### src/rtl/freq_meter_if.sv
// Measurement port bundle: stimulus and control toward the meter, result back.
// Handshake: valid is a one-cycle strobe with no ready; count/overflow are stable until the next valid.
interface freq_meter_if #(
    parameter int CNT_W = 8
);
    logic             sig_in;
    logic             start;
    logic             cont;
    logic             busy;
    logic [CNT_W-1:0] count;
    logic             valid;
    logic             overflow;
    logic             fsm_state;

    modport master (
        output sig_in, start, cont,
        input  busy, count, valid, overflow, fsm_state
    );

    modport slave (
        input  sig_in, start, cont,
        output busy, count, valid, overflow, fsm_state
    );
endinterface

### src/rtl/freq_meter.sv
// Gated edge counter: counts synchronised rising edges of sig_in over GATE_CYCLES clk cycles.
// Result is registered and announced with a one-cycle valid strobe; fsm_state mirrors the FSM.
module freq_meter #(
    parameter int GATE_CYCLES = 100,
    parameter int CNT_W       = 8,
    parameter int SYNC_STAGES = 2
) (
    input  logic          clk,
    input  logic          rst_n,
    freq_meter_if.slave   bus
);
    localparam int GW = (GATE_CYCLES > 2) ? $clog2(GATE_CYCLES) : 1;

    typedef enum logic {IDLE = 1'b0, GATE = 1'b1} state_t;

    state_t                 state_q, state_d;
    logic [SYNC_STAGES-1:0] sync_q;
    logic                   prev_q;
    logic [GW-1:0]          gate_q;
    logic [CNT_W-1:0]       edge_q, edge_nx;
    logic                   ovf_q, ovf_nx;
    logic [CNT_W-1:0]       count_q;
    logic                   overflow_q;
    logic                   valid_q;
    logic                   rise;
    logic                   sat;
    logic                   last;
    logic                   open;

    assign rise = sync_q[SYNC_STAGES-1] & ~prev_q;
    assign sat  = (edge_q == {CNT_W{1'b1}});

    always_comb begin
        state_d = state_q;
        open    = 1'b0;
        last    = 1'b0;
        edge_nx = edge_q;
        ovf_nx  = ovf_q;
        if (rise && !sat) edge_nx = edge_q + CNT_W'(1);
        if (rise && sat)  ovf_nx  = 1'b1;
        case (state_q)
            IDLE: begin
                if (bus.start) begin
                    state_d = GATE;
                    open    = 1'b1;
                end
            end
            GATE: begin
                last = (gate_q == '0);
                if (last && !bus.cont) state_d = IDLE;
            end
            default: state_d = IDLE;
        endcase
    end

    always_ff @(posedge clk or negedge rst_n) begin
        if (!rst_n) begin
            state_q <= IDLE;
            sync_q  <= '0;
            prev_q  <= 1'b0;
        end else begin
            state_q <= state_d;
            sync_q  <= {sync_q[SYNC_STAGES-2:0], bus.sig_in};
            prev_q  <= sync_q[SYNC_STAGES-1];
        end
    end

    // The last gate cycle both latches the result (including its own edge) and
    // reloads the counters, so back-to-back windows lose nothing.
    always_ff @(posedge clk or negedge rst_n) begin
        if (!rst_n) begin
            gate_q     <= '0;
            edge_q     <= '0;
            ovf_q      <= 1'b0;
            count_q    <= '0;
            overflow_q <= 1'b0;
            valid_q    <= 1'b0;
        end else begin
            valid_q <= 1'b0;
            if (open || last) begin
                gate_q <= GW'(GATE_CYCLES - 1);
                edge_q <= '0;
                ovf_q  <= 1'b0;
            end else if (state_q == GATE) begin
                gate_q <= gate_q - GW'(1);
                edge_q <= edge_nx;
                ovf_q  <= ovf_nx;
            end
            if (last) begin
                count_q    <= edge_nx;
                overflow_q <= ovf_nx;
                valid_q    <= 1'b1;
            end
        end
    end

    assign bus.busy      = (state_q == GATE);
    assign bus.count     = count_q;
    assign bus.overflow  = overflow_q;
    assign bus.valid     = valid_q;
    assign bus.fsm_state = state_q;
endmodule
### src/flat_wrapper.sv
// flat-port wrapper written by rule: the top's interface ports become plain ports
module freq_meter_flat 
#(
    parameter int GATE_CYCLES = 100,
    parameter int CNT_W       = 8,
    parameter int SYNC_STAGES = 2
)
  (clk, rst_n, bus_sig_in, bus_start, bus_cont, bus_busy, bus_count, bus_valid, bus_overflow, bus_fsm_state);
  freq_meter_if #(.CNT_W(CNT_W)) bus_i ();
  input  logic clk;
  input  logic rst_n;
  input wire logic [$bits(bus_i.sig_in)-1:0] bus_sig_in;
  input wire logic [$bits(bus_i.start)-1:0] bus_start;
  input wire logic [$bits(bus_i.cont)-1:0] bus_cont;
  output wire logic [$bits(bus_i.busy)-1:0] bus_busy;
  output wire logic [$bits(bus_i.count)-1:0] bus_count;
  output wire logic [$bits(bus_i.valid)-1:0] bus_valid;
  output wire logic [$bits(bus_i.overflow)-1:0] bus_overflow;
  output wire logic [$bits(bus_i.fsm_state)-1:0] bus_fsm_state;
  assign bus_i.sig_in = bus_sig_in;
  assign bus_i.start = bus_start;
  assign bus_i.cont = bus_cont;
  assign bus_busy = bus_i.busy;
  assign bus_count = bus_i.count;
  assign bus_valid = bus_i.valid;
  assign bus_overflow = bus_i.overflow;
  assign bus_fsm_state = bus_i.fsm_state;
  freq_meter #(.GATE_CYCLES(GATE_CYCLES), .CNT_W(CNT_W), .SYNC_STAGES(SYNC_STAGES)) u_core (.clk(clk), .rst_n(rst_n), .bus(bus_i));
endmodule
### config.mk
export PLATFORM = asap7
export DESIGN_NAME = freq_meter_flat
export DESIGN_NICKNAME = d
export VERILOG_FILES = /design/src/rtl/freq_meter_if.sv /design/src/rtl/freq_meter.sv /design/src/flat_wrapper.sv
export SDC_FILE = /design/constraint.sdc
export NUM_CORES = 1
export LEC_CHECK = 0
export ABC_AREA = 1
export BUFFER_PORTS_ARGS = -buffer_cell BUFx4_ASAP7_75t_R
export CORE_MARGIN = 1.2
export CORE_UTILIZATION = 25
export CORNER = WC
export DETAILED_ROUTE_END_ITERATION = 10
export PLACE_DENSITY = 0.48
export SETUP_SLACK_MARGIN = 30.0
export SLEW_MARGIN = 20
export SYNTH_ARGS = -nofsm -noshare
export SYNTH_HDL_FRONTEND = slang
export SYNTH_SLANG_ARGS = --single-unit
### constraint.sdc
# times in ps, capacitances in fF
create_clock -name clk -period 325 [get_ports clk]
set_input_delay 16.25 -clock clk [delete_from_list [all_inputs] [get_ports clk]]
set_output_delay 16.25 -clock clk [all_outputs]
set_load 0.5 [all_outputs]
### Yosys cells after proc, flatten, opt, wreduce, memory -nomap -nowiden

Index checks and enable logic that the tools add are counted.

| storage, ports and cells | value |
|---|---|
| logic and storage cells | 37 |
| memories kept | 0 |
| bits in read-only memories | 0 |
| input bits | 5 |
| bits in latches | 0 |
| output and inout bits | 12 |
| register bits | 30 |
| memory bits (writable) | 0 |

| operators by class | value |
|---|---|
| order comparisons | 0 |
| divide/modulo/power cells | 0 |
| reductions and logical operators | 8 |
| shift-type cells | 0 |
| muxes and demuxes | 14 |
| multipliers | 0 |
| eq/ne operators | 1 |
| bitwise logic cells | 3 |
| add/sub/neg operators | 2 |

Operators by type and width:

| kind | count |
|---|---|
| $mux W8 | 3 |
| $mux W7 | 2 |
| $add A8 B1 Y8 const B | 1 |
| $eq A8 B8 Y1 const B | 1 |
| $mux W1 | 8 |
| $logic_not A7 Y1 | 1 |
| $sub A7 B1 Y7 const B | 1 |
| $logic_and A1 B1 Y1 | 3 |
| $logic_not A1 Y1 | 2 |
| $not A1 Y1 | 2 |
| $pmux W1 S2 | 1 |
| $reduce_bool A2 Y1 | 1 |
| $and A1 B1 Y1 | 1 |
| $logic_or A1 B1 Y1 | 1 |

### Depth between registers and ports, before layout

Gate-level depths: netlist of the first run.

| depth | value |
|---|---|
| depth in word-level cells | 6 |
| mapped depth | 6 |
| gate-level depth less buffers | 6 |

### Least setup slack after synthesis of the first run

Ideal clock, no wire load.

| path | value |
|---|---|
| path kind | reg2reg |
| from | register u_core.edge_q[3] |
| to | register u_core.edge_q[0] |
| required time | 286.1 ps |
| arrival time | 339.2 ps |
| slack | -53.1 ps |
| cell stages (with the launch flop) | 6 |
| path buffers | 0 |
| clock period less this slack | 378.1 ps |
| library setup time | 38.9 ps |
| cells stage by stage | DFFASRHQNx1 -> NOR2x2 -> NAND2x2 -> OAI21x1 -> XOR2x2 -> OAI21x1 |

| between the ends | value |
|---|---|
| cells in the longest elaborated chain, start to end | 6 |

RTL lines:

| element | line | source |
|---|---|---|
| from (decl) | freq_meter.sv:20 | `logic [CNT_W-1:0] edge_q, edge_nx;` |
| from (signal assigned) | freq_meter.sv:86 | `edge_q <= edge_nx;` |
| $eq A8 B8 Y1 | freq_meter.sv:31 | `assign sat = (edge_q == {CNT_W{1'b1}});` |
| $logic_not A1 Y1 | freq_meter.sv:39 | `if (rise && !sat) edge_nx = edge_q + CNT_W'(1);` |
| $logic_and A1 B1 Y1 | freq_meter.sv:39 |  |
| $mux W8 | freq_meter.sv:39 |  |
| $mux W8 | freq_meter.sv:84 | `end else if (state_q == GATE) begin` |
| $mux W8 | freq_meter.sv:80 | `if (open \|\| last) begin` |

Every way passes these cells. The select of a mux whose other input is x is not followed.
A chain may end at the register's enable or synchronous reset.

### Final worst setup path of the first run

| path | value |
|---|---|
| from | register u_core.gate_q[3] |
| to | register u_core.count_q[6] (netlist: u_core.bus.count[6]) |

| between the ends | value |
|---|---|
| cells in the longest elaborated chain, start to end | 2 |

RTL lines:

| element | line | source |
|---|---|---|
| from (decl) | freq_meter.sv:19 | `logic [GW-1:0] gate_q;` |
| from (signal assigned) | freq_meter.sv:81 | `gate_q <= GW'(GATE_CYCLES - 1);` |
| from (signal assigned) | freq_meter.sv:85 | `gate_q <= gate_q - GW'(1);` |
| $logic_not A7 Y1 | freq_meter.sv:49 | `last = (gate_q == '0);` |
| $mux W1 | freq_meter.sv:41 | `case (state_q)` |
| to (signal assigned) | freq_meter.sv:90 | `count_q <= edge_nx;` |
| to (decl) | freq_meter.sv:22 | `logic [CNT_W-1:0] count_q;` |

Every way passes these cells.

==> run metrics, run 1 <==
Max-Cap Viols 0; Detailed Route WL about 480 um; Avg Inst Size Synth 0.148 um^2; Synth Register Bits 30; Placer Congestion approximately 0.54; DR WL M3 ~240 um; Final Cycle Share 1.01; full die area approximately 150 um^2; vias in the first global route roughly 1.7k; time the worst path needs with I/O delays and setup between 300 and 400 ps; DR vias about 1.7k; Die X-Extent 12.2 um; status complete, but fails checks; Synth area leader DFFASRHQNx1; largest fanout on the critical path 8; Worst Hold Class in2reg; r2r startpoint u_core.gate_q[3]; Yosys Warn Count 1; fraction of layout cells with a size suffix above 1 0.451; synthesized instance count about 160; H-tree depth 2; fin util 0.382; maximum vdd ir drop 0.00330 V; gr usage total 0.0417; PortBufs 16; Initial Util 0.260; Switch Pwr between 0.15 and 0.2 mW; area grow syn2layout 47.1%; pin count of the biggest net entering global routing 31; CTS buffer count 5; Rel. slew slack 0.371; Initial DRT Pass Iterations 2; Final Hold Fails 0; DR WL M4 approximately 29 um; Die H ~12 um; Fmax 3040 MHz; clock group share of total power 0.099; register area share after synthesis 0.476; dpl ws -10.6 ps; Clock Sink Count 30; vias per cell around 5; Final nets around 270; Slew @ Worst Pin about 200 ps; CTS clk-pin slew, worst paths roughly 46 ps; critical path startpoint u_core.gate_q[3]; Post-DRT Antenna Nets 0; ranking of synthesized cells by area DFFASRHQNx1, OAI21x1, NAND2x1, NOR2x1, INVx1; post-synth top area share 0.476; leakage between 300 and 400 nW; DP HPWL about 360 um; CP Capture Type flip-flop; # diodes 0; Setup crit start kind flip-flop; I/O pins 17; placed cell count between 300 and 400; M2 wire length between 200 and 250 um; Netlist cell types 24; initial DRC count 24; Power Density ~13000 nW/um^2; Critical Path RT approximately 370 ps; RSZ-0062 raised after global routing yes; combinational fraction of design power 0.582; synthesized area roughly 24 um^2; critical path type reg2reg; fin cells around 340; Hold Startpoint bus_cont; CTS root buf BUFx2; failing checks negative setup slack; sw frac 0.381; core area around 90 um^2; wire length per cell about 1.4 um; clock skew approximately 7.2 ps; setup slack after layout -4.32 ps; wire length of the first global-routing pass around 800 um; Final Setup Violations 3; Pwr Total 0.458 mW; row count 35; Pins Over Slew Limit 0; CTS tree built; Seq pwr share 0.318; CP arrival between 300 and 400 ps; # DRC 0; clock latency on the worst-skew pair 74 ps; CTS Buffer Depth 2; Internal Power 0.283 mW; total gr overflow 0
## worst max-delay path, cell delays in order (launching register included)
cell and delay [ps]:
DFFASRHQNx1 110, AND2x2 47, AND2x2 33, AND3x1 28, BUFx6f 33, BUFx2 32
AOI21x1 16
## power groups by stage
stage	registers (mW)	logic [mW]	clock network, mW
2_1_floorplan	0.156	0.150	0
3_3_place_gp	0.148	0.226	0
3_5_place_dp	0.149	0.227	0
4_1_cts	0.146	0.246	0.0463
5_1_grt	0.149	0.281	0.0495
6_report	0.146	0.267	0.0455
## cell families (layout without fill, tap and decap cells)
logic type,count (synthesis),in the layout,share of synthesized area
DFF,30,30,0.476
xor gates and xnor gates,5,5,0.0336
other,1,30,0.00183
AOI/OAI and AO/OA,38,38,0.181
and+or+nand+nor,60,60,0.249
buffers and inverters,27,103,0.0580
## what timing repair did
item                                   CTS  global route
setup buffers                            6             9
endpoints found under the hold margin   37             1
gates cloned                             1             0
pin swaps                               17            13
setup endpoints to repair               29            29
gates resized for setup                 24            13
hold buffers                             6             1
## Yosys cell counts
| cell | number |
|---|---|
| AND2x2 | 5 |
| AND3x1 | 7 |
| AND4x1 | 1 |
| AND4x2 | 1 |
| AO21x1 | 2 |
| AOI21x1 | 7 |
| AOI22x1 | 1 |
| BUFx2 | 1 |
| BUFx3 | 1 |
| BUFx4f | 1 |
| DFFASRHQNx1 | 30 |
| INVx1 | 22 |
| INVx3 | 2 |
| NAND2x1 | 16 |
| NAND2x2 | 3 |
| NAND3x1 | 4 |
| NOR2x1 | 15 |
| NOR2x2 | 2 |
| NOR3x1 | 1 |
| OA21x2 | 5 |
| OAI21x1 | 23 |
| OR3x1 | 5 |
| TIEHIx1 | 1 |
| XOR2x2 | 5 |
## worst paths after layout
kind                            slack (ps)             endpoint  cells past startpoint
worst max-delay path                    -4  u_core.bus.count[6]                      6
worst min-delay path                     9      u_core.bus.busy                      3
worst max register to register          -4  u_core.bus.count[6]                      6
worst min register to register          68     u_core.sync_q[1]                      1
max in group asynchronous              250     u_core.gate_q[1]                      3
min in group asynchronous               26     u_core.bus.valid                      3
## cells in the final DEF, fill, tap and decap left out
master and count:
INVx4 1, AO21x1 2, INVx1 17, BUFx3 11, BUFx4 16, NAND2x2 7
NOR2x2 6, OA21x2 5, DFFASRHQNx1 30, OR3x1 5, AND3x4 1, AOI22x1 1
NAND2x1 12, INVx3 2, AOI21x1 7, AND2x2 5, OAI21x1 23, XOR2x2 5
AND3x1 6, NAND3x1 2, TIEHIx1 30, NOR2x1 11, BUFx2 42, NAND3x2 2
NOR3x2 1, AND4x2 2, BUFx6f 10, INVx2 4
## cell type report
class	count	area (um^2)
well taps	70	2.04
fillers	448	56.7
clock buffers	7	0.510
tie cells	30	1.31
flip-flops and latches	30	11.4
multi-input cells	103	12.1
repair buffers	72	6.60
inverters	24	1.21
## through the flow
step                      TNS, ps  hold slack (ps)  instance area (um^2)
after detailed placement    -52.3             35.3                  31.5
after global placement      -49.8             35.0                  31.5
after global routing         -128             3.13                  35.1
after CTS                   -18.8            0.627                  33.9
final                       -6.76             9.13                  35.1
after floorplan              -529            -12.0                  25.5
## registers in the layout (all words and copies together), names as in the netlist
register / flops
u_core.bus.count: 8
u_core.edge_q: 8
u_core.gate_q: 7
u_core.sync_q: 2
u_core.bus.busy: 1
u_core.bus.overflow: 1
u_core.bus.valid: 1
u_core.ovf_q: 1
u_core.prev_q: 1
## per-layer routing
metal	part of all wire	track usage	vias up
M2	0.42	0.0985	952
M4	0.061	0.0141	10
M5	0.019	0.00960	0
M3	0.50	0.0812	53
M7	0	0	-
M1	-	-	690
M6	0	0	0
Power figures use the tool's default switching activity.
==> run 2, diff against run 1 <==
--- a/config.mk
+++ b/config.mk
@@ -6,12 +6,12 @@
 export NUM_CORES = 1
 export LEC_CHECK = 0
 export ABC_AREA = 1
-export BUFFER_PORTS_ARGS = -buffer_cell BUFx4_ASAP7_75t_R
 export CORE_MARGIN = 1.2
 export CORE_UTILIZATION = 25
 export CORNER = WC
 export DETAILED_ROUTE_END_ITERATION = 10
-export PLACE_DENSITY = 0.48
+export DONT_BUFFER_PORTS = 1
+export PLACE_DENSITY = 0.46
 export SETUP_SLACK_MARGIN = 30.0
 export SLEW_MARGIN = 20
 export SYNTH_ARGS = -nofsm -noshare
==> constraint.sdc (replaced) <==
# times in ps, capacitances in fF
create_clock -name clk -period 300 [get_ports clk]
set_input_delay 15 -clock clk [delete_from_list [all_inputs] [get_ports clk]]
set_output_delay 15 -clock clk [all_outputs]
set_load 0.5 [all_outputs]
==> run 2 against run 1 <==
The run still ends with negative setup slack unresolved. Core utilization shrank 0.95 points. Count of clock-buffer cells in the layout rose by 1. Critical path depth down 1. Non-clock buffer count decreased by 11. First-iteration DRC count decreased by 13%. Via count is 1.0% lower. Largest power group unchanged. Cell area down 2.5%.
==> run metrics, run 2 (synthesized netlist as in run 1, its figures left out) <==
fraction of layout cells with a size suffix above 1 0.422 (-0.0293); flop-to-flop setup slack -49 ps (-45 ps); fin util 0.373 (-0.00952); Internal Power 0.304 mW (+7.1%); Final nets 260 (-4.1%); core area 91.9 um^2 (unchanged); Final Setup Violations 27 (+24); hold slack 10.5 ps (+1.37 ps); Register-to-Register Path Depth 5 (-1); total gr overflow 0 (unchanged); Power Density 14300 nW/um^2 (+9.6%); time the worst path needs with I/O delays and setup 349 ps (+19.9 ps); vias per cell 5.18 (+2.0%); CTS clk-pin slew, worst paths 48 ps (+2 ps); Detailed Route WL 493 um (+2.9%); Initial Util 0.260 (unchanged); critical path type reg2reg; Die H 12.2 um (unchanged); leakage 364 nW (-6.0%); CTS root buf BUFx2; Crit-path slowest cell DFFASRHQNx1; CTS buffer count 5 (unchanged); # DRC 0 (unchanged); Post-DRT Antenna Nets 0 (unchanged); Pwr Total 0.490 mW (+6.9%); maximum vdd ir drop 0.00302 V (-8.5%); sw frac 0.379 (-0.00132); initial DRC count 21 (-13%); full die area 148 um^2 (unchanged); wire length of the first global-routing pass 804 um (+0.63%); failing checks negative setup slack; CP cell instances NOR2x2, NAND2x2, OAI21x1, XOR2x2, OAI21x1; delay of the slowest critical-path stage 118 ps (+8 ps); Setup crit start kind flip-flop; setup TNS -801 ps (-794 ps); Hold Path Sink u_core.sync_q[0]; Rel. slew slack 0.347 (-0.0239); Final Hold Fails 0 (unchanged); Hold Startpoint bus_sig_in; wire length per cell 1.51 um (+6.1%); area grow syn2layout 43.4%; Placer Congestion 0.530 (-2.0%); # diodes 0 (unchanged); critical path startpoint u_core.edge_q[1]; vias in the first global route 1661 (+0.24%); DP HPWL 342 um (-4.1%); Hold Crit Depth 4 (+1); Seq pwr share 0.323 (+0.005); most frequent cells in the layout BUFx2, DFFASRHQNx1, TIEHIx1; Slew @ Worst Pin 209 ps (+7.65 ps); pin count of the biggest net entering global routing 31 (unchanged); GR Util M2 0.0953 (-0.00327); Worst Hold Class in2reg; CTS tree built; Final Cycle Share 1.16 (+0.151); status complete, but fails checks; I/O pins 17 (unchanged); commonest non-fill, non-tap cell in the layout BUFx2; CP arrival 398 ps (+23 ps); r2r startpoint u_core.edge_q[1]; largest fanout on the critical path 8 (unchanged); Fmax 2860 MHz (-5.7%); clock latency on the worst-skew pair 77 ps (+2 ps); Clock Sink Count 30 (unchanged); most frequent CP cell OAI21x1; reg2reg end u_core.bus.count[0]; H-tree depth 2 (unchanged); M4 GRT Util 0.0141 (unchanged); clock skew 6.78 ps (-0.444 ps); FILL cells 458 (+2.2%); setup slack after layout -49.2 ps (-44.9 ps); DR vias 1688 (-1.0%); most used routing layer in global routing M2; gr usage total 0.0428 (+0.00114); PortBufs 0 (-16); Max-Cap Viols 0 (unchanged); clock group share of total power 0.141 (+0.042); RSZ-0062 raised after global routing yes; Critical Path RT 349 ps (-22 ps); M3 Use GR 0.0874 (+0.00614); Die X-Extent 12.2 um (unchanged); CTS Buffer Depth 2 (unchanged); Initial DRT Pass Iterations 2 (unchanged); Pins Over Slew Limit 0 (unchanged); CP Capture Type flip-flop; row count 35 (unchanged); combinational fraction of design power 0.536 (-0.046); Switch Pwr 0.186 mW (+6.5%)
==> run 2: cell types whose count changed in the layout (fill, tap and decap cells not counted), sizes merged <==
cell  before  now
BUF       79   69
==> run 2: layout make-up <==
cell class	count	area, um^2	area share
Clock buffer	8	0.816	0.0238
Sequential cell	30	11.4	0.332
Inverter	24	1.21	0.0353
Tap cell	70	2.04	0.0596
Timing Repair Buffer	61	5.42	0.158
Multi-Input combinational cell	103	12.1	0.352
Tie cell	30	1.31	0.0383
==> run 2: worst max-delay path: cells and delay by family (launching register included) <==
family	cells	cell delay, ps
compound gates	2	89
xor+xnor	1	62
flops	1	118
simple gates	2	51
==> run 2: power groups by stage <==
stage               clock, mW  sequential [mW]  combinational (mW)
global route           0.0732            0.161               0.277
detailed placement          0            0.161               0.232
finish                 0.0691            0.158               0.263
floorplan                   0            0.169               0.163
global placement            0            0.161               0.232
CTS                    0.0697            0.159               0.257
==> run 2: timing repair <==
item / in CTS / in global routing
endpoints found under the setup margin: 27 / 29
hold buffers: 12 / 0
setup buffers: 6 / 2
pin swaps: 19 / 12
cloned: 1 / 0
endpoints found under the hold margin: 47 / 0
resized for setup: 26 / 11
==> run 2: worst max-delay path by stage <==
stage | endpoint | cells after the start
2_1_floorplan | u_core.edge_q[3] | 6
3_3_place_gp | u_core.edge_q[2] | 7
3_5_place_dp | u_core.edge_q[2] | 7
4_1_cts | u_core.bus.count[0] | 5
5_1_grt | u_core.edge_q[4] | 6
6_report | u_core.bus.count[0] | 5
==> run 2: routing by layer <==
metal | up-vias | wire length, um
M1 | 669 | -
M2 | 956 | 211
M3 | 51 | 246
M4 | 12 | 24
M5 | 0 | 10
M6 | 0 | 0
M7 | - | 0
==> run 2: stage by stage <==
stage	setup slack (ps)	area (um^2)	instances
2_1_floorplan	-75.7	25.5	190
3_3_place_gp	-45.2	30.4	298
3_5_place_dp	-43.5	30.4	298
4_1_cts	-46.9	33.7	325
5_1_grt	-58.2	34.2	326
6_report	-49.2	34.2	326
==> run 3, diff against run 2 <==
--- a/config.mk
+++ b/config.mk
@@ -11,6 +11,7 @@
 export CORNER = WC
 export DETAILED_ROUTE_END_ITERATION = 10
 export DONT_BUFFER_PORTS = 1
+export GPL_TIMING_DRIVEN = 0
 export PLACE_DENSITY = 0.46
 export SETUP_SLACK_MARGIN = 30.0
 export SLEW_MARGIN = 20
==> run 3 against run 2 <==
The flow still finishes with violations (negative setup slack). Via count fell by 2.7%. Global-route usage is 0.28 points lower. Die area stayed put. Sequential share of layout area up 2.5 points. Cell area down 7.1%. Largest power group unchanged. Critical path depth increased by 1. Cell count down 5.5%. Combinational power shrank 15%.
==> run metrics, run 3 (synthesized netlist as in run 1, its figures left out) <==
Switch Pwr 0.172 mW (-7.5%); clock latency on the worst-skew pair 74 ps (-2 ps); CTS tree built; sw frac 0.396 (+0.0169); # DRC 0 (unchanged); Max-Cap Viols 0 (unchanged); vias in the first global route 1563 (-5.9%); Register-to-Register Path Depth 6 (+1); hold slack 12.8 ps (+2.32 ps); CP cell instances INVx3, AND4x2, NAND2x2, NAND2x2, BUFx6f, OAI21x1; delay of the slowest critical-path stage 110 ps (-7 ps); commonest non-fill, non-tap cell in the layout BUFx2; critical path type reg2reg; Pwr Total 0.434 mW (-11%); CP bufs+invs 2 (+2); fin util 0.346 (-0.0265); core area 91.9 um^2 (unchanged); Post-DRT Antenna Nets 0 (unchanged); RSZ-0062 raised after global routing yes; largest fanout on the critical path 6 (-2); setup slack after layout -34.4 ps (+14.8 ps); area grow syn2layout 33.2%; CTS root buf BUFx2; Setup crit start kind flip-flop; fin cells 308 (-5.5%); Initial Util 0.260 (unchanged); Critical Path RT 369 ps (+20 ps); full die area 148 um^2 (unchanged); wire length of the first global-routing pass 759 um (-5.6%); r2r startpoint u_core.bus.busy; Internal Power 0.262 mW (-14%); H-tree depth 2 (unchanged); Final nets 243 (-6.5%); Worst Hold Class in2async; failing checks negative setup slack; I/O pins 17 (unchanged); Clock Sink Count 30 (unchanged); CTS clk-pin slew, worst paths 45 ps (-4 ps); Final Cycle Share 1.11 (-0.0492); most frequent CP cell NAND2x2; CTS buffer count 5 (unchanged); most frequent cells in the layout BUFx2, DFFASRHQNx1, TIEHIx1; clock group share of total power 0.112 (-0.029); Worst path depth 6 (+1); Slew @ Worst Pin 117 ps (-92.3 ps); row count 35 (unchanged); Rel. slew slack 0.635 (+0.288); Crit-path slowest cell DFFASRHQNx1; CP top delay family simple AND/OR/NAND/NOR gates; clock skew 6.71 ps (-0.0784 ps); CP arrival 404 ps (+5 ps); critical path startpoint u_core.bus.busy; leakage 315 nW (-14%); Placer Congestion 0.512 (-3.5%); pin count of the biggest net entering global routing 18 (-42%); FILL cells 460 (+0.44%); time the worst path needs with I/O delays and setup 334 ps (-14.8 ps); gr usage total 0.0400 (-0.00282); total gr overflow 0 (unchanged); wire length per cell 1.50 um (-0.81%); setup TNS -714 ps (+87.2 ps); Final Hold Fails 0 (unchanged); status complete, but fails checks; Die H 12.2 um (unchanged); maximum vdd ir drop 0.00300 V (-0.73%); Seq pwr share 0.372 (+0.049); Die X-Extent 12.2 um (unchanged); Pins Over Slew Limit 0 (unchanged); PortBufs 0 (unchanged); DP HPWL 303 um (-11%); vias per cell 5.33 (+3.0%); fraction of layout cells with a size suffix above 1 0.349 (-0.0731); CTS Buffer Depth 2 (unchanged); CP Capture Type flip-flop; Final Setup Violations 26 (-3.7%); # diodes 0 (unchanged); placed cell count 260 (-13%); Fmax 2990 MHz (+4.4%); DR vias 1642 (-2.7%); combinational fraction of design power 0.516 (-0.020); Initial DRT Pass Iterations 4 (+2); Power Density 13600 nW/um^2 (-4.7%); Detailed Route WL 462 um (-6.3%); initial DRC count 31 (+48%)
-- run 3: cell types whose count changed in the layout (fill, tap and decap cells not counted), moves of 2 or more --
cell / previous run / this run
BUFx6f: 12 / 9
NOR2x1: 11 / 13
AND3x1: 4 / 6
AND3x4: 2 / 0
NOR2x2: 6 / 4
BUFx2: 48 / 37
BUFx3: 7 / 4
-- run 3: worst paths after layout --
check                                            to  slack [ps]
max in group asynchronous       u_core.bus.overflow         159
worst max-delay path               u_core.edge_q[5]         -34
worst min register to register     u_core.sync_q[1]          68
worst min-delay path            u_core.bus.count[1]          13
min in group clk                   u_core.sync_q[0]          15
worst max register to register     u_core.edge_q[5]         -34
-- run 3: what timing repair did --
action | 4_1_cts | 5_1_grt
endpoints found under the hold margin | 48 | 0
endpoints found under the setup margin | 28 | 28
gates resized for setup | 6 | 12
setup buffers | 23 | 2
pin swaps | 13 | 10
gates cloned | 1 | 1
hold buffers | 14 | 0
-- run 3: power groups by stage --
stage          combinational [mW]  clock (mW)  sequential (mW)
2_1_floorplan               0.163           0            0.169
3_3_place_gp                0.176           0            0.174
3_5_place_dp                0.177           0            0.174
4_1_cts                     0.219      0.0505            0.163
5_1_grt                     0.237      0.0538            0.164
6_report                    0.224      0.0486            0.161
-- run 3: per-stage QoR --
stage                     setup slack [ps]  area, um^2
after floorplan                      -75.7        25.5
final                                -34.4        31.8
after detailed placement              -111        27.6
after global placement                -112        27.6
after CTS                            -36.1        31.3
after global routing                 -45.8        31.8
-- run 3: final cells by class --
cell class | count | area [um^2] | area share
clock buffer | 7 | 0.510 | 0.0160
timing repair buffer | 40 | 3.48 | 0.110
tap | 70 | 2.04 | 0.0642
tie | 30 | 1.31 | 0.0412
buffer | 3 | 0.365 | 0.0115
multi-input combinational | 103 | 11.5 | 0.360
inverter | 24 | 1.22 | 0.0385
timing repair inverter | 1 | 0.0437 | 0.00137
sequential | 30 | 11.4 | 0.357
-- run 3: worst reg2reg max path, stage by stage, from the launching register on --
cell and delay, ps:
DFFASRHQNx1 110, INVx3 37, AND4x2 67, NAND2x2 30
NAND2x2 35, BUFx6f 36, OAI21x1 15
-- run 3: per-layer routing --
layer  track usage  up-vias  wire length (um)
M1               -      636                 -
M2          0.0922      941               199
M3          0.0773       49               225
M4          0.0157       16                28
M5          0.0104        0                 9
M6               0        0                 0
M7               0        -                 0
